File: config.mk
export PLATFORM = asap7
export DESIGN_NAME = xbar_switch_alloc
export DESIGN_NICKNAME = d
export VERILOG_FILES = /design/src/rtl/xbar_switch_alloc.sv
export SDC_FILE = /design/constraint.sdc
export NUM_CORES = 1
export LEC_CHECK = 0
export BUFFER_PORTS_ARGS = -buffer_cell BUFx3_ASAP7_75t_R
export CELL_PAD_IN_SITES_DETAIL_PLACEMENT = 0
export CELL_PAD_IN_SITES_GLOBAL_PLACEMENT = 1
export CORE_MARGIN = 1
export CORE_UTILIZATION = 47
export CORNER = TC
export DETAILED_ROUTE_END_ITERATION = 10
export GPL_TIMING_DRIVEN = 0
export MAX_ROUTING_LAYER = M5
export PLACE_DENSITY_LB_ADDON = 0.1
export SYNTH_ARGS = -nofsm -noshare
export SYNTH_HDL_FRONTEND = slang
export SYNTH_SLANG_ARGS = --single-unit
File: constraint.sdc
# times in ps, capacitances in fF
create_clock -name clk -period 435 [get_ports clk]
set_clock_uncertainty 5 [all_clocks]
set_input_delay 21.75 -clock clk [delete_from_list [all_inputs] [get_ports clk]]
set_output_delay 21.75 -clock clk [all_outputs]
set_load 2 [all_outputs]
File: src/rtl/xbar_switch_alloc.sv
// Per-output round-robin switch allocator with wormhole locking for a PORTS x PORTS crossbar.
// Latency: one arbitration cycle (request at t, lock and first possible grant at t+1); grants are combinational.
// Backpressure: a locked output holds its owner with no grant while ready_i[o]=0 or req_i[owner]=0.
module xbar_switch_alloc #(
  parameter  int PORTS = 4,
  localparam int IDX_W = (PORTS > 1) ? $clog2(PORTS) : 1
) (
  input  logic             clk,
  input  logic             rst,
  input  logic [PORTS-1:0] req_i,
  input  logic [IDX_W-1:0] dest_i      [PORTS],
  input  logic [PORTS-1:0] last_i,
  input  logic [PORTS-1:0] ready_i,
  output logic [IDX_W-1:0] sel_o       [PORTS],
  output logic [PORTS-1:0] sel_valid_o,
  output logic [PORTS-1:0] grant_o
);

  typedef enum logic {IDLE = 1'b0, BUSY = 1'b1} state_e;

  state_e           state_q [PORTS];
  state_e           state_d [PORTS];
  logic [IDX_W-1:0] owner_q [PORTS];
  logic [IDX_W-1:0] owner_d [PORTS];
  logic [IDX_W-1:0] ptr_q   [PORTS];
  logic [IDX_W-1:0] ptr_d   [PORTS];

  logic [PORTS-1:0] owned;
  logic [PORTS-1:0] xfer;
  logic             owner_clash;

  // Inputs currently locked by any output; these are hidden from every idle arbiter.
  always_comb begin
    owned = '0;
    for (int o = 0; o < PORTS; o++) begin
      if (state_q[o] == BUSY) owned[owner_q[o]] = 1'b1;
    end
  end

  // Flit transfer per output and the matching per-input pop strobe.
  always_comb begin
    xfer    = '0;
    grant_o = '0;
    for (int o = 0; o < PORTS; o++) begin
      if (!rst && state_q[o] == BUSY && req_i[owner_q[o]] && ready_i[o]) begin
        xfer[o]             = 1'b1;
        grant_o[owner_q[o]] = 1'b1;
      end
    end
  end

  // Crossbar select lines straight from the locked state; forced quiet during reset.
  always_comb begin
    for (int o = 0; o < PORTS; o++) begin
      sel_valid_o[o] = !rst && (state_q[o] == BUSY);
      sel_o[o]       = (!rst && state_q[o] == BUSY) ? owner_q[o] : '0;
    end
  end

  // Next state: busy outputs release on a tail transfer, idle outputs scan from their rr pointer.
  always_comb begin
    logic             found;
    logic [IDX_W-1:0] idx;
    int               idx_i;
    int               win_i;
    found = 1'b0;
    idx   = '0;
    idx_i = 0;
    win_i = 0;
    for (int o = 0; o < PORTS; o++) begin
      state_d[o] = state_q[o];
      owner_d[o] = owner_q[o];
      ptr_d[o]   = ptr_q[o];
      found      = 1'b0;
      win_i      = 0;
      if (state_q[o] == BUSY) begin
        if (xfer[o] && last_i[owner_q[o]]) state_d[o] = IDLE;
      end else begin
        for (int k = 0; k < PORTS; k++) begin
          // Explicit wrap so non-power-of-two PORTS never relies on overflow.
          idx_i = int'(ptr_q[o]) + k;
          if (idx_i >= PORTS) idx_i = idx_i - PORTS;
          idx = IDX_W'(idx_i);
          if (!found && req_i[idx] && dest_i[idx] == IDX_W'(o) && !owned[idx]) begin
            found = 1'b1;
            win_i = idx_i;
          end
        end
        if (found) begin
          state_d[o] = BUSY;
          owner_d[o] = IDX_W'(win_i);
          ptr_d[o]   = (win_i == PORTS - 1) ? '0 : IDX_W'(win_i + 1);
        end
      end
    end
  end

  // Per-output state registers; reset drops every lock at once.
  always_ff @(posedge clk) begin
    for (int o = 0; o < PORTS; o++) begin
      if (rst) begin
        state_q[o] <= IDLE;
        owner_q[o] <= '0;
        ptr_q[o]   <= '0;
      end else begin
        state_q[o] <= state_d[o];
        owner_q[o] <= owner_d[o];
        ptr_q[o]   <= ptr_d[o];
      end
    end
  end

  // Two busy outputs sharing an owner would mean one input feeds two outputs.
  always_comb begin
    owner_clash = 1'b0;
    for (int a = 0; a < PORTS; a++) begin
      for (int b = a + 1; b < PORTS; b++) begin
        if (state_q[a] == BUSY && state_q[b] == BUSY && owner_q[a] == owner_q[b]) owner_clash = 1'b1;
      end
    end
  end

  // Input exclusivity check on every active cycle.
  always_ff @(posedge clk) begin
    if (!rst) assert (!owner_clash);
  end

endmodule

File: asap7_excerpts/config.mk
# Excerpt of asap7/config.mk
# A value set with ?= is a default, which the design's own settings replace.
export DONT_USE_CELLS          = *x1p*_ASAP7* *xp*_ASAP7*
export DONT_USE_CELLS          += SDF* ICG*
export PLACE_DENSITY ?= 0.60
export MIN_ROUTING_LAYER       ?= M2
export MIN_CLK_ROUTING_LAYER   ?= M4
export MAX_ROUTING_LAYER       ?= M7
File: asap7_excerpts/tech.lef
# Excerpt of asap7/lef/asap7_tech_1x_201209.lef
LAYER M1
  TYPE ROUTING ;
  DIRECTION VERTICAL ;
  PITCH 0.036 ;
  WIDTH 0.018 ;
END M1
LAYER M2
  TYPE ROUTING ;
  DIRECTION HORIZONTAL ;
  WIDTH 0.018 ;
  PITCH 0.045 0.036 ;
END M2
LAYER M3
  TYPE ROUTING ;
  DIRECTION VERTICAL ;
  PITCH 0.036 ;
  WIDTH 0.018 ;
END M3
LAYER M4
  TYPE ROUTING ;
  DIRECTION HORIZONTAL ;
  PITCH 0.048 ;
  WIDTH 0.024 ;
END M4
LAYER M5
  TYPE ROUTING ;
  DIRECTION VERTICAL ;
  PITCH 0.048 ;
  WIDTH 0.024 ;
END M5
LAYER M6
  TYPE ROUTING ;
  DIRECTION HORIZONTAL ;
  PITCH 0.064 ;
  WIDTH 0.032 ;
END M6
LAYER M7
  TYPE ROUTING ;
  DIRECTION VERTICAL ;
  PITCH 0.064 ;
  WIDTH 0.032 ;
  TYPE ROUTING ;
  DIRECTION VERTICAL ;
END M7
# Excerpt of asap7/lef/asap7sc7p5t_28_R_1x_220121a.lef
SITE asap7sc7p5t
  CLASS CORE ;
  SIZE 0.054 BY 0.270 ;
END asap7sc7p5t
File: asap7_excerpts/setRC.tcl
# Excerpt of asap7/setRC.tcl
# kohm/um and fF/um, for estimates until the routed wires are extracted.
set_layer_rc -layer M2 -resistance 4.62311E-02 -capacitance 1.84542E-01
set_layer_rc -layer M3 -resistance 3.63251E-02 -capacitance 1.53955E-01
set_layer_rc -layer M4 -resistance 2.03083E-02 -capacitance 1.89434E-01
set_layer_rc -layer M5 -resistance 1.93005E-02 -capacitance 1.71593E-01
set_layer_rc -layer M6 -resistance 1.18619E-02 -capacitance 1.76146E-01
set_layer_rc -layer M7 -resistance 1.25311E-02 -capacitance 1.47030E-01
set_wire_rc -signal -resistance 3.23151E-02 -capacitance 1.73323E-01
set_wire_rc -clock -resistance 5.13971E-02 -capacitance 1.44549E-01
File: asap7_excerpts/cells.lib
/* Parts of the Liberty data used for synthesis and timing (excerpt, values as in the source). It
   holds, for a selection of cell families, the type with the most total area after synthesis of run
   1. It also covers part of the worst setup path after synthesis of run 1. Delay tables are given
   for some arcs of that path, cut to the rows and columns near its slews and loads. Where several
   tables fit an arc's edges, the slowest sets its delay; tables that set no delay on this path are
   left out. Units and nominal conditions, the same in each file, are given once. Other cells,
   attributes and tables are omitted. */
/* asap7/lib/NLDM/asap7sc7p5t_AO_RVT_TT_nldm_211120.lib.gz */
library (asap7sc7p5t_AO_RVT_TT_nldm_211120) {
  delay_model : table_lookup;
  capacitive_load_unit (1,ff);
  leakage_power_unit : "1pW";
  time_unit : "1ps";
  voltage_unit : "1V";
  nom_temperature : 25;
  nom_voltage : 0.7;
  operating_conditions (PVT_0P7V_25C) {
    process : 1;
    temperature : 25;
    voltage : 0.7;
  }
  lu_table_template (delay_template_7x7_x1) {
    variable_1 : input_net_transition;
    variable_2 : total_output_net_capacitance;
  }
  cell (AO221x2_ASAP7_75t_R) {
    area : 0.16038;
    pin (Y) {
      direction : output;
      function : "(A1 * A2) + (B1 * B2) + (C)";
      timing () {
        related_pin : "A2";
        timing_sense : positive_unate;
        timing_type : combinational;
        when : "(A1 * !B1 * !B2 * !C)";
        cell_rise (delay_template_7x7_x1) {
          index_1 ("5, 10, 20, 40");
          index_2 ("1.44, 2.88, 5.76");
          values ( \
            "31.2307, 35.4259, 42.3884", \
            "32.4111, 36.6088, 43.5511", \
            "34.6651, 38.8477, 45.8218", \
            "39.5176, 43.5745, 50.671" \
          );
        }
      }
    }
    pin (A1) {
      direction : input;
      capacitance : 0.47135;
      rise_capacitance : 0.464397;
      fall_capacitance : 0.47135;
    }
    pin (A2) {
      direction : input;
      capacitance : 0.437134;
      rise_capacitance : 0.435145;
      fall_capacitance : 0.437134;
    }
    pin (B1) {
      direction : input;
      capacitance : 0.517559;
      rise_capacitance : 0.51737;
      fall_capacitance : 0.517559;
    }
    pin (B2) {
      direction : input;
      capacitance : 0.484716;
      rise_capacitance : 0.484716;
      fall_capacitance : 0.479205;
    }
    pin (C) {
      direction : input;
      capacitance : 0.481283;
      rise_capacitance : 0.474707;
      fall_capacitance : 0.481283;
    }
  }
}
/* asap7/lib/NLDM/asap7sc7p5t_INVBUF_RVT_TT_nldm_220122.lib.gz */
library (asap7sc7p5t_INVBUF_RVT_TT_nldm_211120) {
  lu_table_template (delay_template_7x7_x1) {
    variable_1 : input_net_transition;
    variable_2 : total_output_net_capacitance;
  }
  cell (BUFx2_ASAP7_75t_R) {
    area : 0.0729;
    pin (Y) {
      direction : output;
      function : "A";
      timing () {
        related_pin : "A";
        timing_sense : positive_unate;
        timing_type : combinational;
        cell_fall (delay_template_7x7_x1) {
          index_1 ("10, 20, 40");
          index_2 ("5.76, 11.52, 23.04");
          values ( \
            "28.4881, 38.1668, 57.0363", \
            "32.0155, 41.7962, 60.6564", \
            "38.7057, 48.4234, 67.1997" \
          );
        }
      }
    }
    pin (A) {
      direction : input;
      capacitance : 0.534279;
      rise_capacitance : 0.534279;
      fall_capacitance : 0.53423;
    }
  }
  cell (INVx1_ASAP7_75t_R) {
    area : 0.04374;
    pin (Y) {
      direction : output;
      function : "!A";
      timing () {
        related_pin : "A";
        timing_sense : negative_unate;
        timing_type : combinational;
        cell_fall (delay_template_7x7_x1) {
          index_1 ("40, 80, 160");
          index_2 ("2.88, 5.76");
          values ( \
            "24.5832, 35.049", \
            "33.1966, 47.1425", \
            "44.3655, 63.7283" \
          );
        }
      }
    }
    pin (A) {
      direction : input;
      capacitance : 0.619928;
      rise_capacitance : 0.619928;
      fall_capacitance : 0.619647;
    }
  }
}
/* asap7/lib/NLDM/asap7sc7p5t_OA_RVT_TT_nldm_211120.lib.gz */
library (asap7sc7p5t_OA_RVT_TT_nldm_211120) {
  cell (OA211x2_ASAP7_75t_R) {
    area : 0.11664;
    leakage_power () {
      value : 158.446;
    }
    pin (Y) {
      direction : output;
      function : "(A1 * B * C) + (A2 * B * C)";
    }
    pin (A1) {
      direction : input;
      capacitance : 0.488092;
      rise_capacitance : 0.483123;
      fall_capacitance : 0.488092;
    }
    pin (A2) {
      direction : input;
      capacitance : 0.516908;
      rise_capacitance : 0.516651;
      fall_capacitance : 0.516908;
    }
    pin (B) {
      direction : input;
      capacitance : 0.393812;
      rise_capacitance : 0.393812;
      fall_capacitance : 0.387549;
    }
    pin (C) {
      direction : input;
      capacitance : 0.404454;
      rise_capacitance : 0.404454;
      fall_capacitance : 0.395856;
    }
  }
}
/* asap7/lib/NLDM/asap7sc7p5t_SEQ_RVT_TT_nldm_220123.lib */
library (asap7sc7p5t_SEQ_RVT_TT_nldm_220123) {
  lu_table_template (delay_template_7x7) {
    variable_1 : input_net_transition;
    variable_2 : total_output_net_capacitance;
  }
  cell (DFFHQNx1_ASAP7_75t_R) {
    area : 0.2916;
    leakage_power () {
      value : 229.737;
    }
    pin (QN) {
      direction : output;
      function : "IQN";
      timing () {
        related_pin : "CLK";
        timing_sense : non_unate;
        timing_type : rising_edge;
        cell_rise (delay_template_7x7) {
          index_1 ("5, 10");
          index_2 ("2.88, 5.76, 11.52");
          values ( \
            "59.6949, 73.0025, 96.6372", \
            "61.4278, 74.7336, 98.3684" \
          );
        }
      }
    }
    pin (CLK) {
      direction : input;
      capacitance : 0.474736;
      rise_capacitance : 0.474467;
      fall_capacitance : 0.474736;
    }
    pin (D) {
      direction : input;
      capacitance : 0.558822;
      rise_capacitance : 0.558822;
      fall_capacitance : 0.555706;
    }
    ff (IQN,IQNN) {
      clocked_on : "CLK";
      next_state : "!D";
    }
  }
}
/* asap7/lib/NLDM/asap7sc7p5t_SIMPLE_RVT_TT_nldm_211120.lib.gz */
library (asap7sc7p5t_SIMPLE_RVT_TT_nldm_211120) {
  lu_table_template (delay_template_7x7_x1) {
    variable_1 : input_net_transition;
    variable_2 : total_output_net_capacitance;
  }
  cell (AND4x1_ASAP7_75t_R) {
    area : 0.10206;
    leakage_power () {
      value : 92.1278;
    }
    pin (Y) {
      direction : output;
      function : "(A * B * C * D)";
      timing () {
        related_pin : "C";
        timing_sense : positive_unate;
        timing_type : combinational;
        cell_rise (delay_template_7x7_x1) {
          index_1 ("20, 40");
          index_2 ("0.72, 1.44, 2.88");
          values ( \
            "31.9729, 36.1195, 43.0939", \
            "35.315, 39.5005, 46.5106" \
          );
        }
      }
    }
    pin (A) {
      direction : input;
      capacitance : 0.59462;
      rise_capacitance : 0.593463;
      fall_capacitance : 0.59462;
    }
    pin (B) {
      direction : input;
      capacitance : 0.552521;
      rise_capacitance : 0.552521;
      fall_capacitance : 0.541169;
    }
    pin (C) {
      direction : input;
      capacitance : 0.549304;
      rise_capacitance : 0.549304;
      fall_capacitance : 0.53609;
    }
    pin (D) {
      direction : input;
      capacitance : 0.567779;
      rise_capacitance : 0.567779;
      fall_capacitance : 0.554802;
    }
  }
  cell (OR3x1_ASAP7_75t_R) {
    area : 0.08748;
    pin (Y) {
      direction : output;
      function : "(A) + (B) + (C)";
      timing () {
        related_pin : "A";
        timing_sense : positive_unate;
        timing_type : combinational;
        cell_fall (delay_template_7x7_x1) {
          index_1 ("20, 40");
          index_2 ("0.72, 1.44");
          values ( \
            "29.6559, 33.2429", \
            "35.1281, 38.7962" \
          );
        }
      }
    }
    pin (A) {
      direction : input;
      capacitance : 0.591509;
      rise_capacitance : 0.591509;
      fall_capacitance : 0.589412;
    }
    pin (B) {
      direction : input;
      capacitance : 0.553062;
      rise_capacitance : 0.541743;
      fall_capacitance : 0.553062;
    }
    pin (C) {
      direction : input;
      capacitance : 0.553348;
      rise_capacitance : 0.540973;
      fall_capacitance : 0.553348;
    }
  }
}
* Word-level counts from Yosys, hierarchy flattened
Memories as Yosys holds them, arrays and structs flattened. Cells that the tools add are included.
Operators by class: equality and inequality tests 16, bitwise logic cells 34, $add $sub $neg 32, reduce and logical (&&, ||, !) cells 97, order comparisons 56, mux-type cells 283
Operators by type and width (number):
- $mux W32 | 52
- $eq A32 B3 Y1 const B | 4
- $mux W2 | 64
- $mux W1 | 99
- $ge A3 B3 Y1 const B | 28
- $bmux W1 S2 | 40
- $bmux W2 S2 | 16
- $logic_and A1 B1 Y1 | 64
- $lt A2 B3 Y1 const B | 20
- $not A2 Y3 | 16
- $sub A3 B3 Y4 const B | 12
- $mux W4 | 8
- $logic_not A1 Y1 | 29
- $add A2 B2 Y3 const B | 8
- $or A4 B4 Y4 | 6
- $eq A2 B2 Y1 const B | 8
- $sub A2 B3 Y4 const B | 4
- $add A2 B1 Y3 const B | 4
- $ge A2 B3 Y1 const B | 4
- $or A1 B1 Y1 | 12
- $add A2 B2 Y2 const B | 4
- $demux W1 S2 | 4
- $eq A2 B1 Y1 const B | 4
- $ge A2 B1 Y1 const B | 4
- $logic_not A2 Y1 | 4
Storage, ports and cells: bits in writable memories 20, bits in registers 0, output and inout bits 16, memories kept 3
Memories:
- owner_q | words 4, width 2, read ports 4, clocked after Yosys merged registers in 0, write ports 4, RTL line 23 | logic [IDX_W-1:0] owner_q [PORTS];
- ptr_q | words 4, width 2, read ports 4, clocked after Yosys merged registers in 0, write ports 4, RTL line 25 | logic [IDX_W-1:0] ptr_q [PORTS];
- state_q | words 4, width 1, read ports 4, clocked after Yosys merged registers in 0, write ports 4, RTL line 21 | state_e state_q [PORTS];

* Depth between registers and ports, before layout
Gate-level depths: netlist of run 1.
depth after elaboration 40, depth in mapped cells 10

* Worst setup path before layout of run 1
OpenSTA, ideal clock, no wires.
path kind flip-flop to flip-flop, start memory owner_q[2][0] in the netlist's numbering, end memory ptr_q[0][1] in the netlist's numbering, period minus slack after synthesis 385.4 ps, setup slack 49.6 ps, cell stages (with the launch flop) 10, path buffers 1, data required time 409.7 ps, setup time 20.3 ps, arrival 360.2 ps, cell sequence DFFHQNx1 -> INVx1 -> OA33x2 -> BUFx2 -> AO32x1 -> AO221x1 -> OR3x1 -> OAI21x1 -> AND4x1 -> AO221x2
RTL lines (RTL line):
- from (decl) | 23
- to (decl) | 25

* The excerpt's cells in the synthesized netlist of run 1
Instances and area:
- DFFHQNx1 | number 20, area 5.832 um2
- AND4x1 | number 40, area 4.082 um2
- OA211x2 | number 32, area 3.732 um2
- BUFx2 | number 22, area 1.604 um2
- OR3x1 | number 17, area 1.487 um2
- INVx1 | number 32, area 1.400 um2
- AO221x2 | number 1, area 0.160 um2
- types not in the excerpt (36) | number 266, area 29.175 um2
- total | number 430, area 47.472 um2

* Cell delays on the worst setup path before layout of run 1
OpenSTA, ideal clock, no wires.
Start of the path: path kind flip-flop to flip-flop, clock arrival at the launching flip-flop 0.0 ps
Arc by arc:
- DFFHQNx1 | timing arc CLK to QN, edge in and out rise to rise, input transition 0.0 ps, output load 4.17 fF, arc delay 63.9 ps
- INVx1 | timing arc A to Y, edge in and out rise to fall, input transition 47.7 ps, output load 3.10 fF, arc delay 27.1 ps
- OA33x2 | timing arc A3 to Y, edge in and out fall to fall, input transition 30.9 ps, output load 1.13 fF, arc delay 45.7 ps
- BUFx2 | timing arc A to Y, edge in and out fall to fall, input transition 16.1 ps, output load 6.07 fF, arc delay 31.2 ps
- AO32x1 | timing arc A1 to Y, edge in and out fall to fall, input transition 24.7 ps, output load 2.48 fF, arc delay 39.0 ps
- AO221x1 | timing arc C to Y, edge in and out fall to fall, input transition 23.2 ps, output load 2.53 fF, arc delay 41.9 ps
- OR3x1 | timing arc A to Y, edge in and out fall to fall, input transition 24.1 ps, output load 0.95 fF, arc delay 31.9 ps
- OAI21x1 | timing arc A2 to Y, edge in and out fall to rise, input transition 13.7 ps, output load 1.97 fF, arc delay 17.6 ps
- AND4x1 | timing arc C to Y, edge in and out rise to rise, input transition 26.3 ps, output load 0.44 fF, arc delay 31.4 ps
- AO221x2 | timing arc A2 to Y, edge in and out rise to rise, input transition 12.8 ps, output load 0.56 fF, arc delay 30.5 ps
End of the path: arrival 360.2 ps, data required time 409.7 ps, setup slack 49.6 ps

==> results.cfg, run 1 <==
[outcome]
outcome = completed

[worst_setup_path]
crit_required_ps = 476
cp_max_fo = 9
critPathLaunchType = flop
endpoint_kind = flop
worstPathCellList = INVx2 -> OA33x2 -> BUFx3 -> AO33x2 -> AOI211x1 -> OA211x2 -> AO221x1 -> OR2x2 -> OA211x2
critical_path.most_common_cell = OA211x2
crit_slowest_cell = DFFHQNx2
path_class = flop to flop
reg2reg_depth = 9
arrival_ps = 466
critPathMaxStageDelay_ps = 84

[sta]
setup_viol = 0
rsz0062_at_grt = false
period_share_pct = 97.7
hold_ws_ps = 19.9
setup_ws_ps = 10.2
max_slew.worst_pin.slew_ps = 73.0
slew_viol_final = 0
hold_violations = 0
relSlewSlack_pct = 77.2
max_freq_ghz = 2.35
period_minus_slack_ps = 425
tns_ps = 0

[global_route]
grt_usage_pct = 13.5
grt.overflow.total = 0
grt_pass1_vias = 3912
grt_max_degree = 11
grt_pass1_wl_mm = 1.99

[cts]
cts_buffers = 3
postCtsHoldBufs = 0
cts_buffer_depth = 2
cts.clk_slew.worst_paths_ps = 33
insertion_delay_ps = 47
post-cts-setup-buffers = 0
htree_levels = 1
cts_tree = built
cts-root-buf = BUFx2
cts_resized = 0
cts_num_sinks = 20

[pwr]
pwr-share-clk_pct = 3.5
leakagePower_nw = 49.2
switching_share_pct = 49.7
comb_power_share_pct = 78.3
power-per-cell-area_mw_per_mm2 = 12800
p_int_w = 0.000338
ir_worst_vdd_mv = 5.24
netSwitchingPower_w = 0.000335
seqPwrFrac_pct = 18.3

[synthesis]
synthTopCellsByArea = DFFHQNx1 12%, AND4x1 8.6%, OA211x2 7.9%, NAND2x1 7.2%, AND3x1 6.1%
synth_top_cell_by_area = DFFHQNx1
async_flop_share_pct = 0
synth_top_flop_cell = DFFHQNx1
synth_fp_nets = 452
yosysUniqueCellTypes = 43
ys_seq_elements = 20
synth_top_area_share_pct = 12.3
avgSynthCellArea_um2 = 0.110
ys_seq_area_share_pct = 12.3
yosysWarnings = 1
synthCells = 430
netlist_area_um2 = 47.5

[finish]
seq_area_um2 = 5.85
drive_gt1_share_pct = 36.3
layout.nets = 490
final_cell_mix = 40 x AND4x1, 39 x NAND2x1, 35 x BUFx3
instances_no_fill = 538
multiInputGateArea_um2 = 36.6
final_common_cell = AND4x1
diodes = 0
fillers = 613
syn_to_final_growth_pct = 11.0

[routing]
wire_per_inst_um = 2.41
drt_pre_antenna_iters = 4
antenna_left = 0
wl_mm = 1.30
drtIter0Drc = 142
drc = 0
m3_length_um = 643
wl_m2_um = 526
routed_via_density = 8.38
vias = 4510
wl_m4_um = 106

[placed_design]
hpwl_mm = 1.03
portBuffers = 33
place_congestion = 0.639
dp_cells = 535
pre_cts_ws_ps = 5.08

[flow_run]
max_cap_violations = 0

[die]
die_width_um = 12.1
start_util_pct = 48.9
die_area_um2 = 145
pin_count = 38
die_h_um = 12.1
num_rows = 36
core_area_um2 = 97.1

[worst_hold_path]
hold_depth = 3
min_path_type = primary input to flop
-- cell usage after synthesis, types with 2 or more instances --
master,n
AOI21x1,6
BUFx2,22
DFFHQNx1,20
OR5x1,13
AO33x2,8
AND3x1,33
OR4x1,10
AO32x1,4
INVx2,6
AO22x1,4
OAI22x1,2
AO31x2,2
NAND2x1,39
XNOR2x2,3
AO21x1,22
AND5x1,7
NAND3x1,8
NOR3x1,3
AOI22x1,2
NOR2x1,13
OAI21x1,4
BUFx3,2
OA33x2,8
OA211x2,32
AOI221x1,3
INVx3,3
INVx1,32
BUFx4f,2
AO221x1,8
BUFx6f,5
OR3x1,17
AOI211x1,7
AND4x1,40
OR2x2,10
AND2x2,22
-- metrics by stage --
step	power, W	utilization [%]	instance area, um2
after floorplan	0.000574	-	47.5
final	0.000673	54.3	52.7
after CTS	0.000669	54.2	52.7
after global routing	0.000699	54.3	52.7
after global placement	0.000643	54.0	52.5
after detailed placement	0.000647	54.0	52.5
-- worst max-delay path: cells and delay by family (launching register included) --
kind	cells	cell delay [ps]
flip-flops	1	84
AO/OA/AOI/OAI	6	247
AND/OR/NAND/NOR	1	27
buffers and inverters	2	57
-- metal layers --
metal,share of wire [%],track usage (%)
M2,41,25.3
M5,1.5,1.88
M3,50,21.7
M7,0,-
M6,0,-
M4,8.2,1.06
-- kinds of logic after synthesis --
logic type	synth area share, %
buffers and inverters	10.7
XOR/XNOR	1.72
AO/OA/AOI/OAI	31.0
flip-flops	12.3
AND/OR/NAND/NOR	44.4
-- layout make-up --
type	instances	area share [%]
buffer	32	5.70
clock buffer	3	0.415
inverter	42	3.90
multi-input combinational	336	69.4
sequential	20	11.1
tap	72	3.98
timing repair buffer	33	5.48
-- state kept, by name (all words and copies together), names as in the netlist --
signal   flops
owner_q      8
ptr_q        8
state_q      4
-- power groups by stage --
stage	combinational (W)	clock (W)	sequential [W]
2_1_floorplan	0.000453	0	0.000121
3_3_place_gp	0.000518	0	0.000125
3_5_place_dp	0.000523	0	0.000125
4_1_cts	0.000524	0.0000236	0.000122
5_1_grt	0.000550	0.0000251	0.000124
6_report	0.000527	0.0000233	0.000123
-- path summary, 6_finish.rpt --
check	start	endpoint	slack (ps)
setup / recovery	owner_q[2][1]	owner_q[1][1]	10
hold / removal	rst	state_q[1]	20
setup reg to reg	owner_q[2][1]	owner_q[1][1]	10
hold reg to reg	owner_q[0][1]	owner_q[0][1]	72
(Power assumes the default switching activity.)
==> run 2: changes to the inputs <==
- CORE_ASPECT_RATIO: not set -> 1.1
- SETUP_SLACK_MARGIN: not set -> 40.0
==> results.cfg, run 2 (synthesis results as in run 1) <==
[global_route]
grt_max_degree = 11
grt_usage_pct = 13.8
grt.overflow.total = 0
grt_use_m3_pct = 22.6
grt_pass1_vias = 4080
grt.busiest_layer = M2
grtUsagem4_pct = 1.34
grt.m2_usage_pct = 25.1
grt_pass1_wl_mm = 2.04

[sta]
setup_viol = 0
hold_violations = 0
relSlewSlack_pct = 77.8
period_minus_slack_ps = 390
period_share_pct = 89.7
max_freq_ghz = 2.56
max_slew.worst_pin.slew_ps = 71.2
rsz0062_at_grt = true
tns_ps = 0
slew_viol_final = 0

[routing]
drc = 0
drtIter0Drc = 113
wire_per_inst_um = 2.32
routed_via_density = 8.12
drt_pre_antenna_iters = 4
vias = 4618
antenna_left = 0
wl_mm = 1.32

[placed_design]
portBuffers = 33
hpwl_mm = 1.03
place_congestion = 0.617
post_dp_cell_area_um2 = 52.6

[finish]
reg_top3 = owner_q: 8 flops, ptr_q: 8 flops, state_q: 4 flops
layout.nets = 517
fin_util_pct = 56.9
final_area_um2 = 55.5
diodes = 0
fillers = 593
drive_gt1_share_pct = 40.2
final_cell_mix = 59 x BUFx3, 40 x AND4x1, 39 x NAND2x1
syn_to_final_growth_pct = 16.8
final_common_cell = BUFx3

[worst_setup_path]
critPathMaxStageDelay_ps = 74
crit_required_ps = 467
path_class = flop to flop
crit_slowest_cell = DFFHQNx1
critPathLaunchType = flop
arrival_ps = 422
endpoint_kind = flop
critical_path.most_common_cell = BUFx3
worstPathCellList = BUFx3 -> OA33x2 -> BUFx6f -> AO33x2 -> AOI211x1 -> BUFx3 -> AND5x1 -> OAI22x1 -> NAND2x1 -> OA211x2
cp_max_fo = 8

[die]
pin_count = 38
core_area_um2 = 97.5
die_h_um = 12.5
start_util_pct = 48.7
die_area_um2 = 145
num_rows = 38
die_width_um = 11.6

[cts]
insertion_delay_ps = 48
htree_levels = 1
cts_buffers = 3
cts_tree = built
cts-root-buf = BUFx2
postCtsHoldBufs = 0
cts_num_sinks = 20
cts_buffer_depth = 2
cts.clk_slew.worst_paths_ps = 34

[pwr]
power.total_w = 0.000712
leakagePower_nw = 54.8
power-per-cell-area_mw_per_mm2 = 12800
ir_worst_vdd_mv = 5.51

[outcome]
outcome = completed

[worst_hold_path]
min_path_type = primary input to flop

[flow_run]
max_cap_violations = 0
run 2: changes by cell type in the layout (fill, tap and decap cells not counted):
cell | previous run | this run
BUFx3 | 35 | 59
BUFx6f | 5 | 9
BUFx2 | 25 | 24
DFFHQNx1 | 19 | 18
DFFHQNx2 | 1 | 2
INVx1 | 32 | 31
INVx3 | 3 | 4
run 2: report_power, final:
part / switching, W / total (W) / internal, W
Sequential: 0.0000180 / 0.000117 / 0.0000994
Clock: 0.0000167 / 0.0000239 / 0.00000722
Combinational: 0.000309 / 0.000571 / 0.000262
Total: 0.000344 / 0.000712 / 0.000368
run 2: layer usage:
| layer | share of wire (%) | routed length [um] |
|---|---|---|
| M3 | 50 | 667 |
| M5 | 1.7 | 22 |
| M6 | 0 | 0 |
| M7 | 0 | 0 |
| M2 | 40 | 528 |
| M4 | 7.9 | 104 |
run 2: final timing paths:
path | from | to | slack, ps | cells past startpoint
worst min-delay path | rst | state_q[3] | 20 | 3
worst min register to register | owner_q[0][1] | owner_q[0][1] | 73 | 2
worst max register to register | state_q[0] | owner_q[3][0] | 45 | 10
worst max-delay path | state_q[0] | owner_q[3][0] | 45 | 10
run 2: layout make-up:
cell class / count / area (um2) / share of cell area [%]
multi-input cells: 336 / 36.6 / 66.0
inverters: 42 / 2.08 / 3.76
repair buffers: 60 / 5.42 / 9.78
well taps: 76 / 2.22 / 4.00
clock buffers: 3 / 0.219 / 0.394
flip-flops and latches: 20 / 5.86 / 10.6
plain buffers: 32 / 3.08 / 5.55
run 2: repair_timing:
item	in CTS	in global routing
resized for setup	3	4
pin swaps	4	18
setup buffers	14	13
setup endpoints to repair	13	10
run 2: through the flow:
| stage | instances | setup slack (ps) | hold WS, ps |
|---|---|---|---|
| after detailed placement | 539 | 5.62 | 72.8 |
| after CTS | 556 | 36.0 | 19.7 |
| after floorplan | 430 | 49.6 | 65.4 |
| final | 569 | 44.7 | 19.7 |
| after global routing | 569 | 35.3 | 21.5 |
| after global placement | 539 | 10.0 | 71.7 |
run 2: critical path: cells and delay by family (launching register included):
kind | cells | cell delay [ps]
buffers and inverters | 3 | 77
AO/OA/AOI/OAI | 5 | 160
flip-flops | 1 | 74
AND/OR/NAND/NOR | 2 | 61
==> run 3: changes to the inputs <==
- CORE_ASPECT_RATIO: 1.1 -> 0.5
==> results.cfg, run 3 (synthesis results as in run 1) <==
[finish]
layout.nets = 520
final_cell_mix = 64 x BUFx3, 38 x AND4x1, 37 x NAND2x1
seq_area_um2 = 5.86
syn_to_final_growth_pct = 16.5
fin_util_pct = 55.7
diodes = 0
final_common_cell = BUFx3
final_area_um2 = 55.3
reg_top3 = owner_q: 8 flops, ptr_q: 8 flops, state_q: 4 flops
drive_gt1_share_pct = 42.1
multiInputGateArea_um2 = 36.8
fillers = 546

[cts]
cts_buffers = 3
postCtsHoldBufs = 0
cts_tree = built
cts_num_sinks = 20
cts-root-buf = BUFx4
cts.clk_slew.worst_paths_ps = 26
cts_buffer_depth = 2
insertion_delay_ps = 54
htree_levels = 1

[worst_setup_path]
critPathLaunchType = flop
worst-path-stages = 10
path_buf_inv = 2
timing.rr.start = owner_q[1][0]
r2r_end = ptr_q[0][1]
cp-endpoint = ptr_q[0][1]
endpoint_kind = flop
path_class = flop to flop
rrSetupSlack_ps = 35
cp-startpoint = owner_q[1][0]
crit_slowest_cell = DFFHQNx1
critPathMaxStageDelay_ps = 64
worstPathCellList = BUFx6f -> OA33x2 -> AND2x4 -> BUFx12f -> AO32x1 -> AO221x1 -> OR3x1 -> OAI21x1 -> AND4x1 -> AO221x2
cp_max_fo = 7
critical_path.top_delay_family = compound AO/OA/AOI/OAI gates
arrival_ps = 440
reg2reg_depth = 10
crit_required_ps = 475

[flow_run]
max_cap_violations = 0

[worst_hold_path]
min_path_type = primary input to flop
hp-start = rst

[routing]
routed.top_layer = M5
wire_per_inst_um = 2.55
m3_length_um = 628
drt_pre_antenna_iters = 4
antenna_left = 0
drtIter0Drc = 221
wl_m4_um = 189
wl_mm = 1.40
wl_m2_um = 561
routed_via_density = 9.04
vias = 4963
drc = 0

[die]
start_util_pct = 47.8
die_h_um = 9.11
num_rows = 26
die_area_um2 = 148
die_width_um = 16.2
pin_count = 38
core_area_um2 = 99.3

[pwr]
power-per-cell-area_mw_per_mm2 = 13400
leakagePower_nw = 55.1
ir_worst_vdd_mv = 2.52

[sta]
rsz0062_at_grt = true
max_slew.worst_pin.slew_ps = 71.6
slew_viol_final = 0
hold_violations = 0
setup_viol = 0
tns_ps = 0
max_freq_ghz = 2.50
period_minus_slack_ps = 400
relSlewSlack_pct = 77.6
period_share_pct = 92.0

[global_route]
grt_pass1_vias = 4245
grt_usage_pct = 14.7
grt_pass1_wl_mm = 2.12
grt_max_degree = 13
grt.overflow.total = 0

[placed_design]
hpwl_mm = 1.06
post_dp_cell_area_um2 = 51.9
place_congestion = 0.710
portBuffers = 33

[outcome]
outcome = completed
[run 3: worst min path at each step]
stage,cells past startpoint,end,slack (ps)
floorplan,3,state_q[2],65
global placement,2,owner_q[0][1],71
detailed placement,2,owner_q[0][1],73
CTS,3,state_q[3],21
global route,3,ptr_q[0][1],22
finish,3,state_q[1],21
[run 3: stage by stage]
stage / setup slack, ps / std cells / hold slack, ps / total power, W
final: 34.8 / 549 / 21.2 / 0.000743
after global routing: 26.6 / 549 / 21.8 / 0.000765
after detailed placement: 1.00 / 515 / 72.9 / 0.000649
after global placement: 9.66 / 515 / 71.4 / 0.000641
after CTS: 40.4 / 535 / 20.8 / 0.000707
after floorplan: 49.6 / 430 / 65.4 / 0.000574
[run 3: where the power goes]
part | switching (W) | internal [W] | total, W
logic | 0.000321 | 0.000268 | 0.000589
clock network | 0.0000208 | 0.0000136 | 0.0000344
registers | 0.0000203 | 0.0000995 | 0.000120
[run 3: timing repair]
action | 4_1_cts | 5_1_grt
pin swaps | 5 | 17
endpoints found under the setup margin | 11 | 8
setup buffers | 16 | 14
gates resized for setup | 5 | 7
[run 3: layer usage]
layer,track usage (%),vias to the layer above
M5,1.55,0
M3,21.5,478
M1,-,1815
M6,-,0
M2,28.9,2640
M4,2.46,30
M7,-,-
[run 3: area by class of cell]
class                      instances  area share [%]
multi-input combinational        336            66.6
sequential                        20            10.6
timing repair buffer              63            10.1
buffer                            32            5.43
inverter                          42            3.82
tap                               52            2.74
clock buffer                       3           0.554
clock inverter                     1           0.132
[run 3: worst min-delay path, delay by kind of cell]
family	cells	cell delay, ps
compound gates	1	22
buf+inv	1	31
simple gates	1	21
